===== config.mk =====
export PLATFORM = ihp-sg13g2
export DESIGN_NAME = pdu_run_ctrl
export DESIGN_NICKNAME = d
export VERILOG_FILES = /design/src/rtl/pdu_pkg.sv /design/src/rtl/pdu_btn_db.sv /design/src/rtl/pdu_run_ctrl.sv
export SDC_FILE = /design/constraint.sdc
export NUM_CORES = 1
export LEC_CHECK = 0
export ABC_AREA = 1
export BUFFER_PORTS_ARGS = -buffer_cell sg13g2_buf_2
export CORE_ASPECT_RATIO = 1.4
export CORE_UTILIZATION = 50
export CTS_CLUSTER_SIZE = 7
export DETAILED_ROUTE_END_ITERATION = 6
export PLACE_DENSITY = 0.78
export SLEW_MARGIN = 10
export SYNTH_ARGS = -nofsm -noshare
export SYNTH_HDL_FRONTEND = slang
export SYNTH_HIERARCHICAL = 1
export SYNTH_SLANG_ARGS = --single-unit

===== constraint.sdc =====
create_clock -name clk -period 1.75 [get_ports clk]
set_input_delay 0.0875 -clock clk [delete_from_list [all_inputs] [get_ports clk]]
set_output_delay 0.0875 -clock clk [all_outputs]
set_load 0.03 [all_outputs]

===== src/rtl/pdu_pkg.sv =====
`default_nettype none
// +--------------------------------------------------------------------+
// | pdu_pkg: shared state encoding and defaults for the run controller |
// | Rev 1.0                                                            |
// +--------------------------------------------------------------------+
package pdu_pkg;

    localparam int unsigned c_db_cycles_default = 1000000;

    typedef enum logic [2:0] {
        PAUSED = 3'd0,
        STEP_H = 3'd1,
        STEP_L = 3'd2,
        RUN_H  = 3'd3,
        RUN_L  = 3'd4
    } state_t;

    // H states are the only ones in which the CPU clock is high.
    function automatic logic is_high_state(input state_t s);
        return (s == STEP_H) || (s == RUN_H);
    endfunction

endpackage
`default_nettype wire


===== src/rtl/pdu_btn_db.sv =====
`default_nettype none
// +--------------------------------------------------------------------+
// | pdu_btn_db: button synchroniser, debouncer and press-pulse source  |
// | Rev 1.0                                                            |
// +--------------------------------------------------------------------+
module pdu_btn_db
    import pdu_pkg::*;
#(
    parameter int unsigned DB_CYCLES = c_db_cycles_default
) (
    input  logic clk,
    input  logic rst,
    input  logic btn,
    output logic level,
    output logic press
);

    localparam int unsigned        c_cnt_w    = (DB_CYCLES > 1) ? $clog2(DB_CYCLES) : 1;
    localparam logic [c_cnt_w-1:0] c_cnt_last = c_cnt_w'(DB_CYCLES - 1);

    logic               r_sync1;
    logic               r_sync2;
    logic               r_level;
    logic               r_level_d;
    logic               r_press;
    logic [c_cnt_w-1:0] r_cnt;

    always_ff @(posedge clk or posedge rst) begin
        if (rst) begin
            r_sync1   <= 1'b0;
            r_sync2   <= 1'b0;
            r_level   <= 1'b0;
            r_level_d <= 1'b0;
            r_press   <= 1'b0;
            r_cnt     <= '0;
        end else begin
            r_sync1   <= btn;
            r_sync2   <= r_sync1;
            r_level_d <= r_level;
            r_press   <= r_level & ~r_level_d;
            // Counter only runs while the input disagrees with the accepted level.
            if (r_sync2 == r_level) begin
                r_cnt <= '0;
            end else if (r_cnt == c_cnt_last) begin
                r_level <= r_sync2;
                r_cnt   <= '0;
            end else begin
                r_cnt <= r_cnt + c_cnt_w'(1);
            end
        end
    end

    assign level = r_level;
    assign press = r_press;

endmodule
`default_nettype wire


===== src/rtl/pdu_run_ctrl.sv =====
`default_nettype none
// +--------------------------------------------------------------------+
// | pdu_run_ctrl: pause/step/run controller generating the CPU clock   |
// | Rev 1.0                                                            |
// +--------------------------------------------------------------------+
module pdu_run_ctrl
    import pdu_pkg::*;
#(
    parameter int unsigned DB_CYCLES = c_db_cycles_default,
    parameter int unsigned PC_W      = 32
) (
    input  logic            clk,
    input  logic            rst,
    input  logic            step,
    input  logic            cont,
    input  logic            brk_en,
    input  logic [PC_W-1:0] brk_pc,
    input  logic [PC_W-1:0] pc,
    output logic            clk_cpu,
    output logic            pause,
    output logic [31:0]     cpu_cycles
);

    logic   w_step_level;
    logic   w_cont_level;
    logic   w_step_press;
    logic   w_cont_press;
    logic   w_unused_levels;
    logic   w_brk_hit;
    logic   w_enter_h;
    logic   w_in_run;
    state_t r_state;
    state_t w_next;
    logic   r_stop_req;
    logic   r_clk_cpu;
    logic   r_pause;
    logic [31:0] r_cpu_cycles;

    pdu_btn_db #(.DB_CYCLES(DB_CYCLES)) u_step_db (
        .clk   (clk),
        .rst   (rst),
        .btn   (step),
        .level (w_step_level),
        .press (w_step_press)
    );

    pdu_btn_db #(.DB_CYCLES(DB_CYCLES)) u_cont_db (
        .clk   (clk),
        .rst   (rst),
        .btn   (cont),
        .level (w_cont_level),
        .press (w_cont_press)
    );

    assign w_unused_levels = w_step_level ^ w_cont_level;

    // pc is only consulted in RUN_L, i.e. after the current tick's CPU edge.
    assign w_brk_hit = brk_en && (pc == brk_pc);
    assign w_in_run  = (r_state == RUN_H) || (r_state == RUN_L);
    assign w_enter_h = is_high_state(w_next) && !is_high_state(r_state);

    always_comb begin
        w_next = r_state;
        case (r_state)
            PAUSED: begin
                if (w_cont_press) begin
                    w_next = RUN_H;
                end else if (w_step_press) begin
                    w_next = STEP_H;
                end
            end
            STEP_H:  w_next = STEP_L;
            STEP_L:  w_next = PAUSED;
            RUN_H:   w_next = RUN_L;
            RUN_L: begin
                if (r_stop_req || w_brk_hit) begin
                    w_next = PAUSED;
                end else begin
                    w_next = RUN_H;
                end
            end
            default: w_next = PAUSED;
        endcase
    end

    // Outputs are registered from the next state so clk_cpu has no combinational path.
    always_ff @(posedge clk or posedge rst) begin
        if (rst) begin
            r_state      <= PAUSED;
            r_clk_cpu    <= 1'b0;
            r_pause      <= 1'b1;
            r_stop_req   <= 1'b0;
            r_cpu_cycles <= '0;
        end else begin
            r_state   <= w_next;
            r_clk_cpu <= is_high_state(w_next);
            r_pause   <= (w_next == PAUSED);
            if (w_next == PAUSED) begin
                r_stop_req <= 1'b0;
            end else if (w_cont_press && w_in_run) begin
                r_stop_req <= 1'b1;
            end
            if (w_enter_h && (r_cpu_cycles != '1)) begin
                r_cpu_cycles <= r_cpu_cycles + 32'd1;
            end
        end
    end

    assign clk_cpu    = r_clk_cpu;
    assign pause      = r_pause;
    assign cpu_cycles = r_cpu_cycles;

endmodule
`default_nettype wire


==> results of run 1 <==
[state kept, by name, indices dropped and copies added, names as in the netlist, 3 cells and up]
signal / cells
u_step_db/r_cnt: 20
u_cont_db/r_cnt: 20
cpu_cycles: 32
r_state: 3
[where the power goes]
part / internal, mW / switching, mW
clock network: 1.38 / 0.629
logic: 0.0729 / 0.0857
registers: 2.70 / 0.00573
total: 4.16 / 0.721
[cell families after synthesis]
kind of cell	after synthesis	share of synthesized area (%)
flip-flops	87	51.0
AO/OA/AOI/OAI	24	2.82
XOR/XNOR	34	5.91
AND/OR/NAND/NOR	311	32.7
multiplexers	2	0.435
buffers and inverters	97	7.15
[final timing paths]
path | from | to | slack [ns] | depth (start not counted)
worst min-delay path | rst | u_cont_db/r_sync1$_DFF_PP0_ | 0.13 | 2
min in group clk | u_step_db/r_sync1$_DFF_PP0_ | u_step_db/r_sync2$_DFF_PP0_ | 0.19 | 0
max in group asynchronous | rst | u_step_db/r_cnt[8]$_DFF_PP0_ | 1.13 | 4
worst max register to register | cpu_cycles[1]$_DFFE_PP0P_ | cpu_cycles[8]$_DFFE_PP0P_ | -0.48 | 15
worst min register to register | u_step_db/r_sync1$_DFF_PP0_ | u_step_db/r_sync2$_DFF_PP0_ | 0.19 | 0
worst max-delay path | cpu_cycles[1]$_DFFE_PP0P_ | cpu_cycles[8]$_DFFE_PP0P_ | -0.48 | 15
[metal layers]
metal / GRT usage, % / vias up
Metal4: 0.489 / 2
Metal1: - / 2367
Metal5: 0 / -
Metal3: 10.8 / 256
Metal2: 29.5 / 2196
[layout make-up]
type	count	area (um2)	area share [%]
flip-flops and latches	87	4270	37.7
multi-input cells	371	3660	32.3
repair buffers	237	2110	18.7
clock buffers	17	749	6.62
inverters	87	483	4.26
clock inverters	9	49.0	0.433
[cells in the final DEF (no fill, tap or decap), types with 2 or more instances in the layout]
cell | Yosys | final
sg13g2_inv_1 | 87 | 93
sg13g2_a21oi_2 | 0 | 2
sg13g2_buf_16 | 0 | 16
sg13g2_nor2_2 | 2 | 3
sg13g2_nand2_1 | 82 | 51
sg13g2_dlygate4sd3_1 | 0 | 2
sg13g2_nand2b_2 | 2 | 2
sg13g2_dfrbpq_2 | 0 | 4
sg13g2_o21ai_1 | 7 | 7
sg13g2_a22oi_1 | 10 | 10
sg13g2_nor4_1 | 8 | 8
sg13g2_nor3_1 | 48 | 43
sg13g2_nand3_1 | 37 | 37
sg13g2_buf_2 | 2 | 112
sg13g2_nand2_2 | 5 | 36
sg13g2_and2_1 | 2 | 2
sg13g2_nor2b_1 | 17 | 17
sg13g2_xor2_1 | 10 | 10
sg13g2_nand2b_1 | 7 | 7
sg13g2_mux2_1 | 2 | 2
sg13g2_inv_2 | 0 | 2
sg13g2_nand4_1 | 18 | 18
sg13g2_nor3_2 | 12 | 17
sg13g2_nor2b_2 | 2 | 2
sg13g2_buf_8 | 2 | 11
sg13g2_xnor2_1 | 24 | 24
sg13g2_and4_1 | 2 | 2
sg13g2_dfrbpq_1 | 87 | 83
sg13g2_buf_1 | 4 | 112
sg13g2_nor2_1 | 67 | 66
sg13g2_a21oi_1 | 7 | 5
[metrics by stage]
step | setup TNS (ns) | area [um2]
after floorplan | -6.87 | 8380
after global placement | -2.56 | 9750
after detailed placement | -5.67 | 9750
after CTS | -3.63 | 11200
after global routing | -18.84 | 11300
final | -14.21 | 11300
[what timing repair did]
| item | 4_1_cts | 5_1_grt |
|---|---|---|
| setup buffers | 54 | 15 |
| hold buffers | 2 | 0 |
| pin swaps | 7 | 5 |
| setup endpoints to repair | 32 | 35 |
| resized for setup | 41 | 16 |
| hold endpoints to repair | 2 | 0 |
==> impl.org, run 1 <==
** Status
- Run status :: finished, violations left
- Violated checks :: max-fanout violations, negative setup slack

** Floorplanning
- Std cell rows :: 40
- 103 I/O pins were placed.
- Die ar. :: 0.0271 mm2
- Area of the placeable core :: 0.0165 mm2
- Effective utilization at floorplan :: 50.7%
- The floorplan step set the die width to 144 um.
- During tapcell insertion the tool placed 0 well taps.
- From bottom edge to top edge, the die measures 188 um.

** Synth
- Counting every net in the synthesized netlist gives 624.
- Top flip-flop cell by instance count after synthesis :: sg13g2_dfrbpq_1
- Cells after Synth :: 555
- Sequential element share of the synthesized area :: 51.0%
- Counting flops and latches in the post-synthesis netlist gives 87.
- Biggest area consumer among synthesized cells :: sg13g2_dfrbpq_1
- After synthesis, the mean cell area works out to 15.0 um2.
- Yosys printed 5 warnings.
- Top cell types by occurrence after synthesis :: sg13g2_dfrbpq_1, sg13g2_inv_1, sg13g2_nand2_1
- Synth top area cells :: sg13g2_dfrbpq_1, sg13g2_nand2_1, sg13g2_nor2_1
- The number of different library cells used by synthesis comes to 27.
- Top cell type's share of synthesized area :: 51.0%
- The cell area that synthesis handed to floorplanning was 0.00835 mm2.

** Detailed routing
- Aggregate routed wire length :: 19900 um
- Remaining antenna violation count after routing :: 0
- Highest signal layer in the routed design :: Metal5
- Average wire length per cell after detail routing :: 24.7 um
- The first TritonRoute pass finished after 5 iterations.
- The routed layout has 4821 vias.
- Metal4 Routed Length :: 1690 um
- Detail Route Metal3 WL :: 6430 um
- After the first detailed-routing iteration, the DRC count stood at 442.
- DRT Metal2 WL :: 11800 um
- Vias per cell :: 5.97
- In the routed design, unresolved DRC markers number 0.

** CTS
- Counting along the longest clock path gives a buffer depth of 2.
- TritonCTS built the clock tree.
- The clock tree synthesis step divided the H-tree into 4 levels.
- Total clock sinks :: 87
- Clock latency reported for the late side of the worst-skew pair :: 0.30 ns
- After clock tree synthesis, the clock-pin slew on the worst setup and hold paths is 0.03 ns.
- Clock tree synthesis inserted a total of 17 buffers.
- Master cell of the clock root buffer :: sg13g2_buf_8

** Power and ir drop
- For this design the ratio of total power to cell area is 431 mW/mm2.
- Total leakage power :: 410 nW
- Maximum ir drop on the vdd rail :: 9600 uV
- Summing internal, switching and leakage power gives 4.88 mW.

** Global route
- The number of antenna violations at the first check in global routing was 0.
- Entering global routing, the biggest net connects 17 pins.
- First-pass GRT wire length :: 29700 um
- Number of global-route vias before repair :: 4392
- Global routing finished with a remaining overflow of 0.
- Global routing used 9.57% of the available tracks.

** Timing
- Pins over their fanout limit :: 1
- Subtracting the final worst setup slack from the clock period gives 2.23 ns.
- At the pin with the least slew margin, the transition time is 0.242 ns.
- Once routing completed, OpenROAD measured the worst setup slack at -0.482 ns.
- Fin Hold WS :: 0.134 ns
- For this run, the top clock speed supported by timing is 0.448 GHz.
- Tcrit/Tclk final :: 128%
- Setup repair after global routing missed its margin :: yes
- Final hold violation count :: 0
- Max-slew violation total from the final report :: 0
- Headroom to the max-slew limit came out at 90.4%.
- Worst clock skew :: 0.0136 ns
- Total setup violations reported at the end of the flow :: 32

** Setup path
- Of all nets on the critical path, the largest fanout is 4.
- Cell with the largest stage delay on the worst path :: sg13g2_nand4_1
- Data arrival time of the critical path :: 2.41 ns
- Buffering stage count on the worst path with inverters included :: 3
- Worst path top cell family by delay :: simple AND/OR/NAND/NOR gates
- At the worst endpoint, the required time is 1.93 ns.
- Cell chain of the critical path :: nand3_1, nor3_2, nand4_1, buf_2, nor3_2, nand4_1, nor3_2, nand4_1, nor3_2, nand4_1, buf_2, nand2_2, buf_1, nand2_1, nand2_1
- The setup path with the least slack is of type reg2reg.
- Sort of element at the start of the critical path :: flip-flop
- Sort of element at the end of the critical path :: flip-flop
- Delay of the slowest cell on the worst path :: 0.23 ns

** Job
- Across the run, the number of max-cap violations was 0.

** Finish
- Layout fillers :: 731
- From synthesis to final layout, the design area changed by 35.5%.
- After the last flow step, the layout net total stands at 870.
- N_diodes :: 0
- Fraction of layout cells with a size suffix above 1 :: 25.9%
- Cells fill 68.7% of the core in the end.
- Final cell count without fillers :: 808

** Placement
- Dpl cells :: 718
- At the end of routability-driven placement, the weighted congestion stood at 0.533.
- The count of buffers added on input and output ports is 102.
- Once detailed placement completed, the half-perimeter wirelength came to 13200 um.
- Worst setup slack before clock tree synthesis :: -0.331 ns

** Hold path
- In this run the worst hold path is classified as in2async.
Power figures use the tool's default switching activity.
==> run 2, diff against run 1 <==
--- a/config.mk
+++ b/config.mk
@@ -12,6 +12,7 @@
 export CTS_CLUSTER_SIZE = 7
 export DETAILED_ROUTE_END_ITERATION = 6
 export PLACE_DENSITY = 0.78
+export SKIP_CTS_REPAIR_TIMING = 1
 export SLEW_MARGIN = 10
 export SYNTH_ARGS = -nofsm -noshare
 export SYNTH_HDL_FRONTEND = slang
==> run 2 against run 1 <==
Effect of this change:
- the flow still finishes with violations (max-fanout violations, negative setup slack)
- flip-flop and latch count unchanged
- via count fell by 9.5%
- die area is the same
- cell count down 5.7%
- critical path depth down 3
- register-to-register slack gained 0.12 ns
- clock power hardly changed
- clock skew decreased by 0.0070 ns
- critical endpoint is now cpu_cycles[29]$_DFFE_PP0P_
- largest cell class unchanged
- highest routed layer unchanged
==> impl.org, run 2 (synthesized netlist as in run 1, its figures left out) <==
** Finish
- Area of all placed cells without fillers :: 0.0109 mm2 (-3.5%)
- Fin nets :: 824 (-5.3%)
- The library cells used most frequently in the layout, excluding fill and tap cells, are sg13g2_buf_2, sg13g2_inv_1, sg13g2_dfrbpq_1.
- Flip-flop count of the largest register after layout :: 32 (unchanged)
- Area Growth Syn to Fin :: 30.8%
- The layout filler cell count is 776 (+6.2%).
- The final antenna diode count is 0 (unchanged).
- Leading cell type in the layout, fill and taps excluded :: sg13g2_buf_2
- The utilization after layout was 66.3% (-2.4 points).
- The fraction of layout instances using a drive strength above 1 came to 25.1% (-0.80 points).

** CTS
- The number of clock buffers inserted by TritonCTS is 17 (unchanged).
- Clock latency reported for the late side of the worst-skew pair :: 0.29 ns (about the same)
- TritonCTS built the clock tree.
- CTS H-Tree Depth :: 4 (unchanged)
- Clock transition time at the flip-flop clock pins of the worst setup and hold paths :: 0.03 ns (about the same)
- The clock sink count was 87 (unchanged).
- The maximum count of clock buffers along a single path came to 2 (unchanged).
- The cell sitting at the root of the clock tree is a sg13g2_buf_8.

** Floorplanning
- Well Taps :: 0 (unchanged)
- I/O pin cnt :: 103 (unchanged)
- Area of the placeable core :: 0.0165 mm2 (unchanged)
- The horizontal die dimension was 144 um (unchanged).
- The site row count is 40 (unchanged).
- Effective utilization at floorplan :: 50.7% (unchanged)
- Die ar. :: 0.0271 mm2 (unchanged)
- Vertical extent of the die :: 188 um (unchanged)

** Power and ir drop
- The maximum vdd ir drop came to 6330 uV (-34%).
- Total leakage power :: 424 nW (+3.4%)
- Power density cells :: 446 mW/mm2 (+3.5%)

** Setup path
- The critical path goes through nand2_2, nor3_2, nand4_1, nor3_2, nand4_1, nor3_2, nand4_1, nor3_2, nand3_1, nor3_1, nand2_2, xnor2_1.
- Setup slack, reg-to-reg :: -0.36 ns (+0.12 ns)
- Reg-to-reg critical path startpoint :: cpu_cycles[1]$_DFFE_PP0P_
- The path depth of the worst reg2reg path was 12 (-3).
- The largest driver fanout on the critical path is 4 (unchanged).
- Data arrival time of the critical path :: 2.29 ns (-0.12 ns)
- The data required time at the worst endpoint came to 1.92 ns (about the same).
- Type of the worst setup path :: reg2reg
- Sort of element at the start of the critical path :: flip-flop
- In this design, the critical path's most frequently occurring cell is sg13g2_nor3_2.
- The delay contributed by the slowest stage of the critical path came to 0.25 ns (+0.02 ns).
- Endpoint of the worst register-to-register path :: cpu_cycles[29]$_DFFE_PP0P_
- Sort of element at the end of the critical path :: flip-flop
- Among all stages on the critical path, the largest delay is contributed by sg13g2_nand3_1.

** Timing
- The timing-limited maximum frequency is 0.473 GHz (+5.6%).
- Max-slew violation total from the final report :: 0 (unchanged)
- The final worst slack came to -0.365 ns (+0.118 ns).
- The largest clock skew in the final design came to 0.00669 ns (-0.00695 ns).
- Pins over their fanout limit :: 1 (unchanged)
- Fin Hold WS :: 0.131 ns (-0.00245 ns)
- The time the worst path needs with I/O delays and setup is 2.11 ns (-0.118 ns).
- The final clock period utilization by the worst path was 121% (-6.7 points).
- The final hold violation count is 0 (unchanged).
- Total setup violations reported at the end of the flow :: 32 (unchanged)
- The pin slew with the least headroom to its limit is 0.246 ns (+0.00477 ns).
- Setup repair after global routing could not meet its margin everywhere.
- The headroom to the max-slew limit is 90.2% (-0.19 points).

** Global route
- Combined global-route utilization of all metal layers :: 8.40% (-1.2 points)
- Remaining global-route overflow :: 0 (unchanged)
- Maximum number of pins on one net before global-route repair :: 17 (unchanged)
- First-pass GRT wire length :: 26400 um (-11%)
- The number of antenna violations at the first check in global routing came to 0 (unchanged).
- Number of global-route vias before repair :: 4097 (-6.7%)

** Detailed routing
- Number of DRC markers after the initial detailed-route iteration :: 266 (-40%)
- The wire length on Metal4 was 968 um (-43%).
- The overall routed net length was 17300 um (-13%).
- Vias per cell :: 5.73 (-4.0%)
- The per-cell routed wire length came to 22.6 um (-8.2%).
- The via count came to 4364 (-9.5%).
- Remaining antenna violation count after routing :: 0 (unchanged)
- Drt drc :: 0 (unchanged)
- The amount of wire on Metal3 after detailed routing was 5830 um (-9.3%).
- The length of routed wiring on Metal2 is 10500 um (-11%).
- Pre-Repair DR Iteration Count :: 4 (-1)

** Placement
- The placed instance area was 0.00975 mm2 (unchanged).
- Worst setup slack before clock tree synthesis :: -0.331 ns (unchanged)
- Count of port buffers added during placement :: 102 (unchanged)
- The HPWL after detailed placement is 13200 um (unchanged).
- The global placement routability congestion is 0.533 (unchanged).

** Hold path
- The min-delay analysis places its worst path in the category in2async.

** Job
- Number of maximum-capacitance constraint violations :: 0 (unchanged)

** Status
- The checks that failed: max-fanout violations, negative setup slack.
- Run status :: finished, violations left
-- run 2: area by class of cell --
class	instances	area [um2]	share of cell area, %
Multi-Input combinational cell	371	3630	33.2
Inverter	87	475	4.35
Clock buffer	17	749	6.86
Clock inverter	9	49.0	0.449
Sequential cell	87	4270	39.1
Timing Repair Buffer	191	1750	16.0
-- run 2: per-layer routing --
| layer | share of wire, % | track usage, % | vias to the layer above |
|---|---|---|---|
| Metal3 | 34 | 10.3 | 141 |
| Metal1 | - | - | 2275 |
| Metal4 | 5.6 | 0.455 | 2 |
| Metal5 | 0.012 | 0 | - |
| Metal2 | 61 | 24.8 | 1946 |
-- run 2: worst max path at each step --
stage / from / endpoint / slack (ns) / cells past startpoint
after global routing: cpu_cycles[1]$_DFFE_PP0P_ / cpu_cycles[29]$_DFFE_PP0P_ / -0.47 / 12
after detailed placement: cpu_cycles[1]$_DFFE_PP0P_ / cpu_cycles[30]$_DFFE_PP0P_ / -0.33 / 12
after global placement: cpu_cycles[1]$_DFFE_PP0P_ / cpu_cycles[29]$_DFFE_PP0P_ / -0.21 / 12
after CTS: cpu_cycles[1]$_DFFE_PP0P_ / cpu_cycles[30]$_DFFE_PP0P_ / -0.33 / 12
after floorplan: cpu_cycles[2]$_DFFE_PP0P_ / cpu_cycles[0]$_DFFE_PP0P_ / -0.24 / 13
final: cpu_cycles[1]$_DFFE_PP0P_ / cpu_cycles[29]$_DFFE_PP0P_ / -0.36 / 12
-- run 2: critical path, delay by kind of cell, from the launching register on --
family | cells | cell delay, ns
xor+xnor | 1 | 0.10
simple gates | 11 | 1.69
flops | 1 | 0.20
-- run 2: through the flow --
step,power (mW),instances,TNS (ns)
after global routing,4.99,762,-10.20
final,4.87,762,-6.54
after floorplan,2.80,555,-6.87
after CTS,4.90,744,-6.27
after global placement,2.88,718,-2.56
after detailed placement,2.89,718,-5.67
-- run 2: report_power, final --
part / switching (mW) / internal (mW)
sequential: 0.00558 / 2.70
combinational: 0.0842 / 0.0729
clock: 0.624 / 1.38
total: 0.713 / 4.16
